==> config.mk <==
export PLATFORM = ihp-sg13g2
export DESIGN_NAME = output_serializer
export DESIGN_NICKNAME = d
export VERILOG_FILES = /design/src/rtl/output_serializer.sv
export SDC_FILE = /design/constraint.sdc
export NUM_CORES = 1
export LEC_CHECK = 0
export BUFFER_PORTS_ARGS = -buffer_cell sg13g2_buf_1
export CAP_MARGIN = 5
export CORE_MARGIN = 22
export CORE_UTILIZATION = 58
export DETAILED_ROUTE_END_ITERATION = 6
export GPL_TIMING_DRIVEN = 0
export HOLD_SLACK_MARGIN = 0.05
export PLACE_DENSITY = 0.9
export RECOVER_POWER = 100
export SYNTH_ARGS = -nofsm -noshare
export SYNTH_HDL_FRONTEND = slang
export SYNTH_SLANG_ARGS = --single-unit
export TNS_END_PERCENT = 50
==> constraint.sdc <==
create_clock -name clk -period 1.58 [get_ports clk]
set_input_delay 0.316 -clock clk [delete_from_list [all_inputs] [get_ports clk]]
set_output_delay 0.316 -clock clk [all_outputs]
set_load 0.02 [all_outputs]
==> src/rtl/output_serializer.sv <==
// output_serializer
//   Captures the finished 40-bit results of the left/right ALU pair into a
//   one-deep holding buffer and pulses alu_clear for one cycle. It then shifts
//   both words out MSB first on out_l/out_r under a shared frame strobe. The
//   holding buffer lets the ALUs work on the next sample while the current
//   frame shifts, so frames can run back-to-back.
//
//   Build option: define OUTSER_GAP_EN to insert exactly one idle cycle
//   (out_busy = 0) after every frame.
//
// Ports
//   clk          system clock (SCLK)
//   clear_n      asynchronous active-low reset
//   en           start enable; a frame in progress always completes
//   res_l/res_r  left/right ALU accumulator results
//   valid_l/_r   left/right ALU result-ready levels
//   alu_clear    one-cycle clear pulse to both ALUs on capture
//   out_l/out_r  serial data, MSB first, 0 when not busy
//   out_frame    high while bit WIDTH-1 is presented
//   out_busy     high for all WIDTH bit cycles of a frame
//   frame_count  completed-frame counter, wraps
module output_serializer #(
    parameter int WIDTH = 40,
    parameter int CNT_W = 8
) (
    input  logic             clk,
    input  logic             clear_n,
    input  logic             en,
    input  logic [WIDTH-1:0] res_l,
    input  logic [WIDTH-1:0] res_r,
    input  logic             valid_l,
    input  logic             valid_r,
    output logic             alu_clear,
    output logic             out_l,
    output logic             out_r,
    output logic             out_frame,
    output logic             out_busy,
    output logic [CNT_W-1:0] frame_count
);

    localparam int BC_W = (WIDTH > 1) ? $clog2(WIDTH) : 1;
    localparam logic [BC_W-1:0] LAST_BIT = BC_W'(WIDTH - 1);

`ifdef OUTSER_GAP_EN
    typedef enum logic [1:0] {IDLE, SHIFT, GAP} state_t;
`else
    typedef enum logic [1:0] {IDLE, SHIFT} state_t;
`endif

    state_t           state;
    logic [WIDTH-1:0] hold_l;
    logic [WIDTH-1:0] hold_r;
    logic             hold_full;
    logic [WIDTH-1:0] sh_l;
    logic [WIDTH-1:0] sh_r;
    logic [BC_W-1:0]  bit_cnt;

    logic frame_end;
    logic drain;
    logic capture;

    always_comb begin
        frame_end = (state == SHIFT) && (bit_cnt == '0);
`ifdef OUTSER_GAP_EN
        // Loading straight out of GAP keeps the inter-frame gap at exactly
        // one cycle; going through IDLE first would make it two.
        drain = hold_full && en && ((state == IDLE) || (state == GAP));
`else
        drain = hold_full && en && ((state == IDLE) || frame_end);
`endif
        // A draining buffer can accept a new word at the same edge.
        capture = valid_l && valid_r && !alu_clear && (!hold_full || drain);
    end

    always_ff @(posedge clk or negedge clear_n) begin
        if (!clear_n) begin
            state       <= IDLE;
            hold_l      <= '0;
            hold_r      <= '0;
            hold_full   <= 1'b0;
            sh_l        <= '0;
            sh_r        <= '0;
            bit_cnt     <= '0;
            alu_clear   <= 1'b0;
            frame_count <= '0;
        end else begin
            alu_clear <= capture;

            if (capture) begin
                hold_l    <= res_l;
                hold_r    <= res_r;
                hold_full <= 1'b1;
            end else if (drain) begin
                hold_full <= 1'b0;
            end

            if (frame_end) begin
                frame_count <= frame_count + 1'b1;
            end

            if (drain) begin
                sh_l    <= hold_l;
                sh_r    <= hold_r;
                bit_cnt <= LAST_BIT;
                state   <= SHIFT;
            end else begin
                case (state)
                    SHIFT: begin
                        sh_l <= {sh_l[WIDTH-2:0], 1'b0};
                        sh_r <= {sh_r[WIDTH-2:0], 1'b0};
                        if (frame_end) begin
`ifdef OUTSER_GAP_EN
                            state <= GAP;
`else
                            state <= IDLE;
`endif
                        end else begin
                            bit_cnt <= bit_cnt - 1'b1;
                        end
                    end
`ifdef OUTSER_GAP_EN
                    GAP: state <= IDLE;
`endif
                    default: ;
                endcase
            end
        end
    end

    assign out_busy  = (state == SHIFT);
    assign out_frame = out_busy && (bit_cnt == LAST_BIT);
    assign out_l     = out_busy ? sh_l[WIDTH-1] : 1'b0;
    assign out_r     = out_busy ? sh_r[WIDTH-1] : 1'b0;

endmodule

; Word level (Yosys, flattened, before mapping)
; Index checks and enable logic that the tools add are counted.
[totals]
ff_bits = 178
input_bits = 85
output_inout_bits = 13
elab_cells = 46
[classes]
addsub = 2
n_eq_ne = 3
n_mux = 14
reduce_logical = 18
[ops]
columns = op, n
row1 = $mux 40, 4
row2 = $mux 6, 3
row3 = $add 8x1->8 const B, 1
row4 = $logic_and 1x1->1, 7
row5 = $eq 6x6->1 const B, 1
row6 = $logic_not 6->1, 1
row7 = $mux 2, 3
row8 = $reduce_bool 2->1, 3
row9 = $sub 6x1->6 const B, 1
row10 = $mux 1, 4
row11 = $reduce_and 2->1, 2
row12 = $eq 2x1->1 const B, 1
row13 = $logic_not 1->1, 2
row14 = $logic_not 2->1, 1
row15 = $logic_or 1x1->1, 2
row16 = $ne 2x1->1 const B, 1

; Depth between registers and ports, before layout
; Gate-level depths: netlist of run 1.
[depth]
depth_word = 7
ltp_mapped = 8

; Worst setup path after synthesis of run 1
; Ideal clock, no wire load.
[synth_path]
path_type = register -> output
from = register state[0]
to = output out_l
t_arrival_ps = 844
required_time_ps = 1264
setup_slack_ps = 420
path_stages_with_launch = 5
n_path_buf = 3
path_cell_list = dfrbpq_1 > buf_4 > buf_1 > buf_1 > and2_1
[synth_via]
elab_chain_cells = 2
[synth_lines]
columns = element, line
row1 = start: declaration, 50  ; state_t state;
row2 = start signal: assignment, 77  ; state <= IDLE;
row3 = start signal: assignment, 105  ; state <= SHIFT;
row4 = start signal: assignment, 115  ; state <= IDLE;
row5 = $eq 2x1->1, 130  ; assign out_busy = (state == SHIFT);
row6 = $mux 1, 132  ; assign out_l = out_busy ? sh_l[WIDTH-1] : 1'b0;
row7 = end: declaration, 34  ; output logic out_l,
; No other way between the ends.

; Final worst setup path of run 1
[layout_path]
from = register bit_cnt[0]
to = register sh_l[37]
[layout_via]
elab_chain_cells = 5
[layout_lines]
columns = element, line
row1 = start: declaration, 56  ; logic [BC_W-1:0] bit_cnt;
row2 = start signal: assignment, 118  ; bit_cnt <= bit_cnt - 1'b1;
row3 = $logic_not 6->1 (*), 63  ; frame_end = (state == SHIFT) && (bit_cnt == '0);
row4 = $logic_and 1x1->1 (*), 63
row5 = $logic_or 1x1->1 (*), 69  ; drain = hold_full && en && ((state == IDLE) || frame_end);
row6 = $logic_and 1x1->1 (*), 69
row7 = $mux 40 / $reduce_bool 2->1 (equally long branches), --
row8 = end signal: assignment, 102  ; sh_l <= hold_l;
row9 = end signal: assignment, 109  ; sh_l <= {sh_l[WIDTH-2:0], 1'b0};
row10 = end: declaration, 54  ; logic [WIDTH-1:0] sh_l;
; Every way passes the cells marked *; elsewhere a longest branch is shown, timed or not.
; A chain may end at the register's enable or synchronous reset.

==> results of run 1 <==
## area by class of cell
| cell class | instances | area (um2) | share of cell area [%] |
|---|---|---|---|
| inverter | 120 | 655 | 3.53 |
| clock buffer | 49 | 1500 | 8.10 |
| buffer | 56 | 691 | 3.72 |
| multi-input combinational | 421 | 5290 | 28.5 |
| timing repair buffer | 184 | 1690 | 9.07 |
| clock inverter | 15 | 81.6 | 0.439 |
| sequential | 177 | 8670 | 46.7 |
## kinds of logic after synthesis
logic type,count (synthesis)
compound gates,134
xor+xnor,8
buf+inv,177
flops,177
mux,122
simple gates,157
## timing repair
action | CTS | global route
setup endpoints to repair | 158 | 127
pin swaps | 2 | 9
resized for setup | 46 | 30
setup buffers | 3 | 0
## report_power, final
group,internal [uW],switching [uW]
combinational,2140,1970
sequential,8930,923
clock,3030,1460
total,14100,4350
## sequential cells by signal (all words and copies together) (netlist names)
register / flops
hold_l: 40
hold_r: 40
sh_l: 40
sh_r: 40
frame_count: 8
bit_cnt: 6
alu_clear: 1
hold_full: 1
state: 1
## synthesized netlist by cell type, drive strengths merged
cell	number
and2	5
or3	2
a22oi	2
nand3	3
nand2b	2
nor2	84
inv	120
mux2	122
buf	57
xor2	3
nand3b	1
nor4	1
o21ai	8
xnor2	5
a21o	2
a21oi	43
dfrbpq	177
nand4	1
a221oi	79
nand2	12
or2	1
nor3	45
## through the flow
stage               instances  instance area (um2)  setup slack, ns  util (%)
finish                   1022                18600           0.0393      72.3
global placement          872                16000            -3.02      62.2
global route             1022                18600          -0.0141      72.3
floorplan                 775                15300            0.420         -
detailed placement        956                16600           -0.577      64.6
CTS                      1022                18400         0.000942      71.7
## how the worst min path moves through the flow
| stage | from | end | cells past startpoint |
|---|---|---|---|
| 2_1_floorplan | hold_l[0]$_DFFE_PN0P_ | sh_l[0]$_DFFE_PN0P_ | 2 |
| 3_3_place_gp | frame_count[7]$_DFFE_PN0P_ | frame_count[7]$_DFFE_PN0P_ | 1 |
| 3_5_place_dp | frame_count[7]$_DFFE_PN0P_ | frame_count[7]$_DFFE_PN0P_ | 1 |
| 4_1_cts | res_l[27] | hold_l[27]$_DFFE_PN0P_ | 2 |
| 5_1_grt | res_r[21] | hold_r[21]$_DFFE_PN0P_ | 2 |
| 6_report | res_r[15] | hold_r[15]$_DFFE_PN0P_ | 2 |
## metal layers
metal | track usage [%] | up-vias
Metal3 | 15.1 | 434
Metal5 | 0 | -
Metal1 | - | 3316
Metal2 | 27.2 | 3284
Metal4 | 0.597 | 7
==> impl_results.rst, run 1 <==
.. list-table::
   :header-rows: 1

   * - Metric
     - Value
   * - Status
     - complete, but fails checks
   * - Violated checks
     - fanout limit
   * - Tightest Pin Transition
     - between 0.2 and 0.3 ns
   * - Fin Clk Skew
     - 0.00467 ns
   * - Fraction of final layout cells with drive strength greater than 1
     - about an eighth
   * - Tap cells
     - 0
   * - CTS Buf Count
     - between 40 and 50
   * - Mux contribution to synthesized area
     - between 10% and 20%
   * - Largest family of logic cells by synthesized area
     - multiplexers
   * - Hold bufs inserted after CTS
     - 0
   * - Final net count
     - between 1,000 and 1,500
   * - Proportion of synthesized chip area in sequential cells
     - between 50 and 60%
   * - Total track usage
     - roughly a tenth
   * - Reg clk slew, reported paths
     - 0.03 ns
   * - Flop-to-flop setup slack
     - 0.04 ns
   * - Vertical extent of the die
     - between 200 and 250 um
   * - Critical path data required time
     - around 1.8 ns
   * - Buffers plus inverters on the worst setup path
     - 7
   * - Max-fanout violation count
     - 1
   * - Setup crit end
     - sh_l[37]$_DFFE_PN0P_
   * - Routed len/inst
     - between 30 and 40 um
   * - Top cell type's share of synthesized area
     - 56.8%
   * - Total grt overflow
     - 0
   * - Count of inserted antenna diode cells
     - 0
   * - Largest fanout on the critical path
     - 8
   * - Placer's final routability congestion estimate
     - just over 0.5
   * - Hold/Removal Path Class
     - in2reg
   * - Vias after detailed routing
     - slightly above 7,000
   * - Quantity of I/O buffers inserted on ports
     - just under 100
   * - Critical path startpoint category
     - flip-flop
   * - Final critical-path required period
     - between 1.5 and 2 ns
   * - Cell leakage power
     - 0.612 uW
   * - Gate family responsible for the most delay along the worst path
     - buffers and inverters
   * - Number of endpoints with negative hold slack in the final report
     - 0
   * - Share of synthesized cell area in and, or, nand and nor gates
     - under 10%
   * - Top cells by area in the synthesized netlist
     - dfrbpq_1 57%, mux2_1 14%, a221oi_1 7.5%, inv_1 4.2%, nor2_1 4.0%
   * - Initial DRC Count
     - 593
   * - Most common library cell in the layout ignoring fill and taps
     - buf_1
   * - Detailed Routing Iterations Pass 1
     - 5
   * - Number of nets with antenna violations after routing
     - 0
   * - Critical path arrival
     - roughly 1.8 ns
   * - Number of global-route vias before repair
     - around 7,000
   * - Worst supply voltage drop on vdd
     - ~17 mV
   * - Register bit total from synthesis
     - between 150 and 200
   * - Deepest level of the CTS H-tree
     - 5
   * - Total stage count of the critical path
     - 11
   * - Xor and xnor fraction of the mapped netlist area
     - 0.760%
   * - Worst Reg2Reg Path Length in Cells
     - 11
   * - Initial antenna violation count
     - 0
   * - Overall routed net length
     - between 30,000 and 40,000 um
   * - Power after layout
     - between 15,000 and 20,000 uW
   * - Synthesized instance count
     - 775
   * - # setup viols final
     - 0
   * - Sink count of the clock tree
     - around 180
   * - Syn Std Cell Area
     - roughly 15,000 um2
   * - Die Span X
     - around 210 um
   * - Net Count, Synth
     - 860
   * - Worst path max stage delay
     - ~0.19 ns
   * - Aggregate negative setup slack
     - 0 ns
   * - Row count
     - between 40 and 50
   * - Floorplan die area
     - roughly 43,000 um2
   * - Root Buffer
     - buf_8
   * - Placed wire-length estimate after detailed placement
     - approximately 23,000 um
   * - Commonest non-fill, non-tap cells in the layout
     - 177 x buf_1, 175 x dfrbpq_1, 134 x inv_1, 121 x mux2_1, 83 x nor2_1
   * - PwrDens
     - roughly 990 nW/um2
   * - Number of distinct library cells after synthesis
     - 30
   * - Worst-case hold slack
     - 0.130 ns
   * - Vias per cell
     - around 6.9
   * - Max Transition Viols Final
     - 0
   * - Length of routed Metal4 wiring
     - 2800 um
   * - Cells traversed along the worst timing path
     - buf_16, or3_1, buf_8, buf_4, nor3_2, buf_1, buf_1, nor2_2, buf_4, buf_8, a221oi_1
   * - Skew-Pair Late Insertion Delay
     - roughly 0.37 ns
   * - Worst slew slack as a fraction of its limit
     - 88.8%
   * - Maximum number of buffers from clock root to sink
     - 3
   * - Launch point of the worst path
     - bit_cnt[0]$_DFFE_PN0P_
   * - Layout-stage area growth over the synthesis result
     - 21.6%
   * - FMAX
     - approximately 650 MHz
   * - CP max stage cell
     - dfrbpq_2
   * - Maximum number of pins on one net before global-route repair
     - 17
   * - Metal2 Wirelength
     - 16,700 um
   * - Standard cell core area
     - around 26,000 um2
   * - Count of yosys warnings during synthesis
     - 1
   * - Category of the most critical setup path
     - reg2reg
   * - CTS tree
     - built
   * - Crit Reg-Reg Startpoint
     - bit_cnt[0]$_DFFE_PN0P_
   * - First-pass GRT wire length
     - 50,000 um
   * - Count of max-cap constraint violations
     - 0
   * - Uppermost metal layer occupied by signal nets
     - Metal5
   * - Amount of wire on Metal3 after detailed routing
     - about 14,000 um
   * - Final Cycle Share
     - between 90% and 100%
   * - Number of ports placed on the die boundary
     - about 100
   * - # fillers
     - between 900 and 1,000
   * - Syn Area/Cell
     - 19.7 um2
   * - Remaining design rule violation count
     - 0
   * - Area fraction in compound gates after synthesis
     - 10.8%
   * - Initial core utilization
     - 59.5%
   * - Endpoint of the worst register-to-register path
     - sh_l[37]$_DFFE_PN0P_
   * - Cell accounting for the most synthesized area
     - dfrbpq_1
   * - Kind of capture point of the worst setup path
     - flip-flop
Note: power is estimated with default switching activity, not from simulation.
==> inputs of run 2 (changes only) <==
BUFFER_PORTS_ARGS = -buffer_cell sg13g2_buf_2   (was -buffer_cell sg13g2_buf_1)
==> impl_results.rst, run 2 (synthesized netlist as in run 1, its figures left out) <==
.. list-table::
   :header-rows: 1

   * - Metric
     - Value
   * - Status
     - complete, but fails checks
   * - Violated checks
     - fanout limit, setup timing
   * - Skew-Pair Late Insertion Delay
     - 0.38 ns
   * - Metal2 Wirelength
     - about 17,000 um
   * - Detailed Routing Iterations Pass 1
     - 4
   * - Clock share of power
     - about a quarter
   * - Maximum number of pins on one net before global-route repair
     - 17
   * - Worst supply voltage drop on vdd
     - about 11 mV
   * - Maximum number of buffers from clock root to sink
     - 3
   * - Switching power share of the total
     - 23.8%
   * - Initial core utilization
     - about three fifths
   * - Vertical extent of the die
     - around 210 um
   * - Final critical-path required period
     - roughly 1.6 ns
   * - Initial DRC Count
     - around 560
   * - Sink count of the clock tree
     - around 180
   * - Part of the total power dissipated in sequential elements
     - around 53%
   * - Amount of wire on Metal3 after detailed routing
     - about 14,000 um
   * - Quantity of I/O buffers inserted on ports
     - 97
   * - Commonest non-fill, non-tap cells in the layout
     - 175 x dfrbpq_1, 134 x inv_1, 121 x mux2_1, 110 x buf_2, 90 x buf_1
   * - Placer's final routability congestion estimate
     - about 0.51
   * - Placed wire-length estimate after detailed placement
     - approximately 24,000 um
   * - Reg clk slew, reported paths
     - ~0.030 ns
   * - Fraction of final layout cells with drive strength greater than 1
     - between 20% and 30%
   * - Final net count
     - around 1,100
   * - First-pass GRT wire length
     - ~52,000 um
   * - Final Cycle Share
     - 100%
   * - Deepest level of the CTS H-tree
     - 5
   * - Number of ports placed on the die boundary
     - 98
   * - Max Transition Viols Final
     - 0
   * - Total track usage
     - between 10% and 20%
   * - Routed len/inst
     - roughly 33 um
   * - PwrDens
     - ~990 nW/um2
   * - Row count
     - 42
   * - Category of the most critical setup path
     - reg2reg
   * - Critical path arrival
     - between 1.5 and 2 ns
   * - Critical path data required time
     - around 1.8 ns
   * - Floorplan die area
     - between 40,000 and 50,000 um2
   * - Most common library cell in the layout ignoring fill and taps
     - dfrbpq_1
   * - Remaining design rule violation count
     - 0
   * - Vias after detailed routing
     - ~7,000
   * - Power after layout
     - approximately 19,000 uW
   * - Setup repair after global routing missed its margin
     - yes
   * - CTS Buf Count
     - 49
   * - Vias per cell
     - 6.92
   * - Initial antenna violation count
     - 0
   * - Placement-stage worst setup slack
     - -0.525 ns
   * - Die Span X
     - between 200 and 250 um
   * - Standard cell core area
     - 25,700 um2
   * - Relative contribution of combinational cells to total power
     - between 20 and 25%
   * - Hold/Removal Path Class
     - in2reg
   * - CTS tree
     - built
   * - Overall routed net length
     - about 34,000 um
   * - Cell leakage power
     - around 0.61 uW
   * - Critical path startpoint category
     - flip-flop
   * - Fin Clk Skew
     - approximately 0.012 ns
   * - FMAX
     - roughly 630 MHz
   * - Net load switching power
     - approximately 4400 uW
   * - Total grt overflow
     - 0
   * - Number of global-route vias before repair
     - 7,130
   * - Tightest Pin Transition
     - between 0.2 and 0.3 ns
   * - Largest fanout on the critical path
     - 8
   * - Worst-case setup margin in the final layout
     - -0.00598 ns
   * - Layout-stage area growth over the synthesis result
     - 22.6%
   * - Aggregate negative setup slack
     - -0.00598 ns
   * - Number of endpoints with negative hold slack in the final report
     - 0
   * - Final standard cell utilization of the core
     - ~73%
   * - Count of inserted antenna diode cells
     - 0
   * - Kind of capture point of the worst setup path
     - flip-flop
   * - # setup viols final
     - 1
   * - Length of routed Metal4 wiring
     - 2780 um
   * - Cell-internal power
     - around 14,000 uW
   * - Worst slew slack as a fraction of its limit
     - approximately 90%
   * - Max-fanout violation count
     - 1
   * - Count of max-cap constraint violations
     - 0
   * - Number of nets with antenna violations after routing
     - 0
   * - Tap cells
     - 0
   * - Root Buffer
     - buf_8
run 2: changes by cell type in the layout (fill, tap and decap cells not counted), sizes merged:
cell,change
buf,+1
run 2: area by class of cell:
class | instances | area, um2
buffer | 56 | 735
clock buffer | 49 | 1500
clock inverter | 15 | 81.6
fill | 988 | 6950
inverter | 120 | 655
multi-input combinational | 421 | 5290
sequential | 177 | 8670
timing repair buffer | 185 | 1800
run 2: timing repair:
action	in CTS	in global routing
endpoints found under the setup margin	158	121
hold buffers	0	0
pin swaps	2	3
setup buffers	2	0
gates resized for setup	44	24
run 2: power groups by stage:
stage	clock network [uW]	registers [uW]	logic (uW)
global placement	0	9800	3370
detailed placement	0	9830	3740
global route	4720	10000	4510
CTS	4530	9820	3970
floorplan	0	9520	2770
finish	4520	9850	4150
run 2: metal layers:
layer   part of all wire (%)  GRT usage (%)  vias to the layer above
Metal4                   8.1          0.858                        2
Metal3                    42           15.6                      452
Metal1                     -              -                     3315
Metal2                    50           27.9                     3309
Metal5                 0.070              0                        -
run 2: per-stage QoR:
step | instances | cell area, um2 | hold WS (ns)
4_1_cts | 1023 | 18600 | 0.107
3_3_place_gp | 872 | 16200 | 0.270
2_1_floorplan | 775 | 15300 | 0.273
6_report | 1023 | 18700 | 0.126
3_5_place_dp | 958 | 16800 | 0.277
5_1_grt | 1023 | 18700 | 0.0802
run 2: worst paths after layout:
path,slack [ns],depth (start not counted),endpoint,start
setup reg to reg,-0.006,10,sh_r[33]$_DFFE_PN0P_,bit_cnt[0]$_DFFE_PN0P_
setup / recovery,-0.006,10,sh_r[33]$_DFFE_PN0P_,bit_cnt[0]$_DFFE_PN0P_
max in group asynchronous,0.12,7,hold_r[32]$_DFFE_PN0P_,clear_n
hold reg to reg,0.29,1,frame_count[7]$_DFFE_PN0P_,frame_count[7]$_DFFE_PN0P_
hold / removal,0.13,2,hold_r[39]$_DFFE_PN0P_,res_r[39]
min in group asynchronous,0.44,3,sh_l[14]$_DFFE_PN0P_,clear_n
run 2: worst max-delay path: stages, from the launching register on:
cell,delay (ns)
dfrbpq_2,0.20
buf_16,0.08
or3_1,0.16
buf_8,0.08
buf_4,0.09
nor3_2,0.17
buf_8,0.13
buf_8,0.08
buf_2,0.08
buf_1,0.19
a221oi_1,0.16
==> inputs of run 3 (changes only) <==
CORE_UTILIZATION = 59   (was 58)
CTS_BUF_LIST = sg13g2_buf_8   (was default)
PLACE_DENSITY = 0.91   (was 0.9)
==> impl_results.rst, run 3 (synthesized netlist as in run 1, its figures left out) <==
.. list-table::
   :header-rows: 1

   * - Metric
     - Value
   * - Hold/Removal Path Class
     - in2reg
   * - Number of global-route vias before repair
     - roughly 7,000
   * - Root Buffer
     - buf_8
   * - # fillers
     - about 1,100
   * - Hold path endpoint
     - hold_r[16]$_DFFE_PN0P_
   * - Die Span X
     - between 200 and 250 um
   * - Placer's final routability congestion estimate
     - 0.510
   * - Aggregate negative setup slack
     - 0 ns
   * - Flop-to-flop setup slack
     - between 0.04 and 0.05 ns
   * - Amount of wire on Metal3 after detailed routing
     - around 14,000 um
   * - Metal2 Wirelength
     - 17,200 um
   * - Floorplan die area
     - 42,000 um2
   * - Endpoint of the worst register-to-register path
     - sh_l[17]$_DFFE_PN0P_
   * - Crit Reg-Reg Startpoint
     - bit_cnt[0]$_DFFE_PN0P_
   * - Largest fanout on the critical path
     - 8
   * - Cell depth of the worst hold path
     - 2
   * - First-pass GRT wire length
     - about 50,000 um
   * - Maximum number of buffers from clock root to sink
     - 3
   * - PwrDens
     - ~960 nW/um2
   * - Initial DRC Count
     - around 530
   * - Violated checks
     - fanout limit
   * - Final std cells w/o fill
     - 1,025
   * - Count of inserted antenna diode cells
     - 0
   * - Fin Clk Skew
     - approximately 0.0090 ns
   * - Routed len/inst
     - about 32 um
   * - Cell leakage power
     - 0.599 uW
   * - Commonest non-fill, non-tap cells in the layout
     - 175 x dfrbpq_1, 134 x inv_1, 121 x mux2_1, 103 x buf_2, 98 x buf_1
   * - Vias after detailed routing
     - a little under 7,000
   * - Reg clk slew, reported paths
     - 0.03 ns
   * - Tightest Pin Transition
     - about 0.43 ns
   * - Critical path data required time
     - 1.72 ns
   * - Overall routed net length
     - between 30,000 and 40,000 um
   * - Total grt overflow
     - 0
   * - Hold path startpoint
     - res_r[16]
   * - Power after layout
     - ~18,000 uW
   * - Flip-flop and latch area
     - 8670 um2
   * - Final critical-path required period
     - 1.53 ns
   * - FMAX
     - roughly 650 MHz
   * - Count of max-cap constraint violations
     - 0
   * - Standard cell core area
     - between 20,000 and 30,000 um2
   * - Total track usage
     - a little over a tenth
   * - Max-fanout violation count
     - 1
   * - Most common library cell in the layout ignoring fill and taps
     - dfrbpq_1
   * - Status
     - complete, but fails checks
   * - Vertical extent of the die
     - around 200 um
   * - Deepest level of the CTS H-tree
     - 5
   * - Maximum number of pins on one net before global-route repair
     - 17
   * - Critical path startpoint category
     - flip-flop
   * - Layout-stage area growth over the synthesis result
     - 19.6%
   * - Quantity of I/O buffers inserted on ports
     - 97
   * - Kind of capture point of the worst setup path
     - flip-flop
   * - Initial antenna violation count
     - 0
   * - Number of ports placed on the die boundary
     - 98
   * - CTS tree
     - built
   * - Worst Reg2Reg Path Length in Cells
     - 11
   * - Length of routed Metal4 wiring
     - ~2000 um
   * - Number of instances in the placed design
     - between 900 and 1,000
   * - Hold bufs inserted after CTS
     - 0
   * - Sink count of the clock tree
     - roughly 180
   * - Setup repair after global routing missed its margin
     - no
   * - Worst-case setup margin in the final layout
     - about 0.046 ns
   * - Skew-Pair Late Insertion Delay
     - 0.31 ns
   * - Multi-input combinational cell area
     - between 5000 and 6000 um2
   * - Row count
     - 42
   * - Vias per cell
     - about 6.7
   * - Fraction of final layout cells with drive strength greater than 1
     - between 10% and 20%
   * - Worst slew slack as a fraction of its limit
     - 83.0%
   * - Worst supply voltage drop on vdd
     - approximately 23 mV
   * - Initial core utilization
     - 59.9%
   * - Placed wire-length estimate after detailed placement
     - 24,000 um
   * - # setup viols final
     - 0
   * - Number of endpoints with negative hold slack in the final report
     - 0
   * - Number of nets with antenna violations after routing
     - 0
   * - Max Transition Viols Final
     - 0
   * - Detailed Routing Iterations Pass 1
     - 5
   * - Remaining design rule violation count
     - 0
   * - Tap cells
     - 0
   * - Final standard cell utilization of the core
     - a little under three quarters
   * - Placement-stage worst setup slack
     - -0.541 ns
   * - Category of the most critical setup path
     - reg2reg
   * - Final Cycle Share
     - just under 100%
   * - Final net count
     - between 1,000 and 1,500
   * - Critical path arrival
     - 1.67 ns
   * - CTS Buf Count
     - 49
run 3: changes by cell type in the layout (fill, tap and decap cells not counted):
cell / previous run / this run
nor4_1: 0 / 1
buf_1: 90 / 98
buf_8: 44 / 65
buf_4: 24 / 25
nor4_2: 1 / 0
buf_16: 22 / 1
buf_2: 110 / 103
run 3: area by class of cell:
type	count	share of cell area [%]
clock inverter	15	0.447
buffer	57	3.66
timing repair buffer	186	9.64
inverter	120	3.58
multi-input combinational	421	28.9
clock buffer	49	6.32
sequential	177	47.5
run 3: worst max path at each step:
stage	depth (start not counted)	startpoint	slack, ns	to
3_3_place_gp	1	clear_n	-1.07	hold_r[8]$_DFFE_PN0P_
4_1_cts	11	state[0]$_DFFE_PN0P_	0.0003	hold_l[31]$_DFFE_PN0P_
3_5_place_dp	12	bit_cnt[0]$_DFFE_PN0P_	-0.54	sh_l[22]$_DFFE_PN0P_
6_report	11	bit_cnt[0]$_DFFE_PN0P_	0.05	sh_l[17]$_DFFE_PN0P_
5_1_grt	11	bit_cnt[0]$_DFFE_PN0P_	0.002	sh_r[31]$_DFFE_PN0P_
2_1_floorplan	4	state[0]$_DFFE_PN0P_	0.42	out_l
run 3: layer usage:
| metal | vias up | global-route usage [%] | share of wire, % |
|---|---|---|---|
| Metal3 | 328 | 15.5 | 42 |
| Metal1 | 3325 | - | - |
| Metal5 | - | 0 | 0.18 |
| Metal4 | 8 | 0.623 | 6.0 |
| Metal2 | 3183 | 27.0 | 52 |
run 3: critical path, stage by stage (launching register included):
cell and delay [ns]:
dfrbpq_2 0.19, buf_16 0.08, or3_1 0.14, buf_1 0.09
buf_4 0.10, nor3_2 0.14, buf_1 0.10, buf_1 0.07
nor2_2 0.06, buf_4 0.09, buf_4 0.10, a221oi_1 0.19
run 3: power breakdown:
part           total, uW  internal [uW]  switching [uW]
Sequential          9840           8920             911
Combinational       4020           2100            1920
Clock               3670           2300            1370
Total              17500          13300            4200
run 3: what timing repair did:
action / CTS / global route
endpoints found under the setup margin: 157 / 124
setup buffers: 3 / 0
cloned: 0 / 0
pin swaps: 1 / 4
gates resized for setup: 49 / 23
run 3: per-stage QoR:
step	instance area (um2)	hold slack (ns)
2_1_floorplan	15300	0.273
3_3_place_gp	16200	0.270
3_5_place_dp	16800	0.278
4_1_cts	18300	0.179
5_1_grt	18300	0.165
6_report	18300	0.193
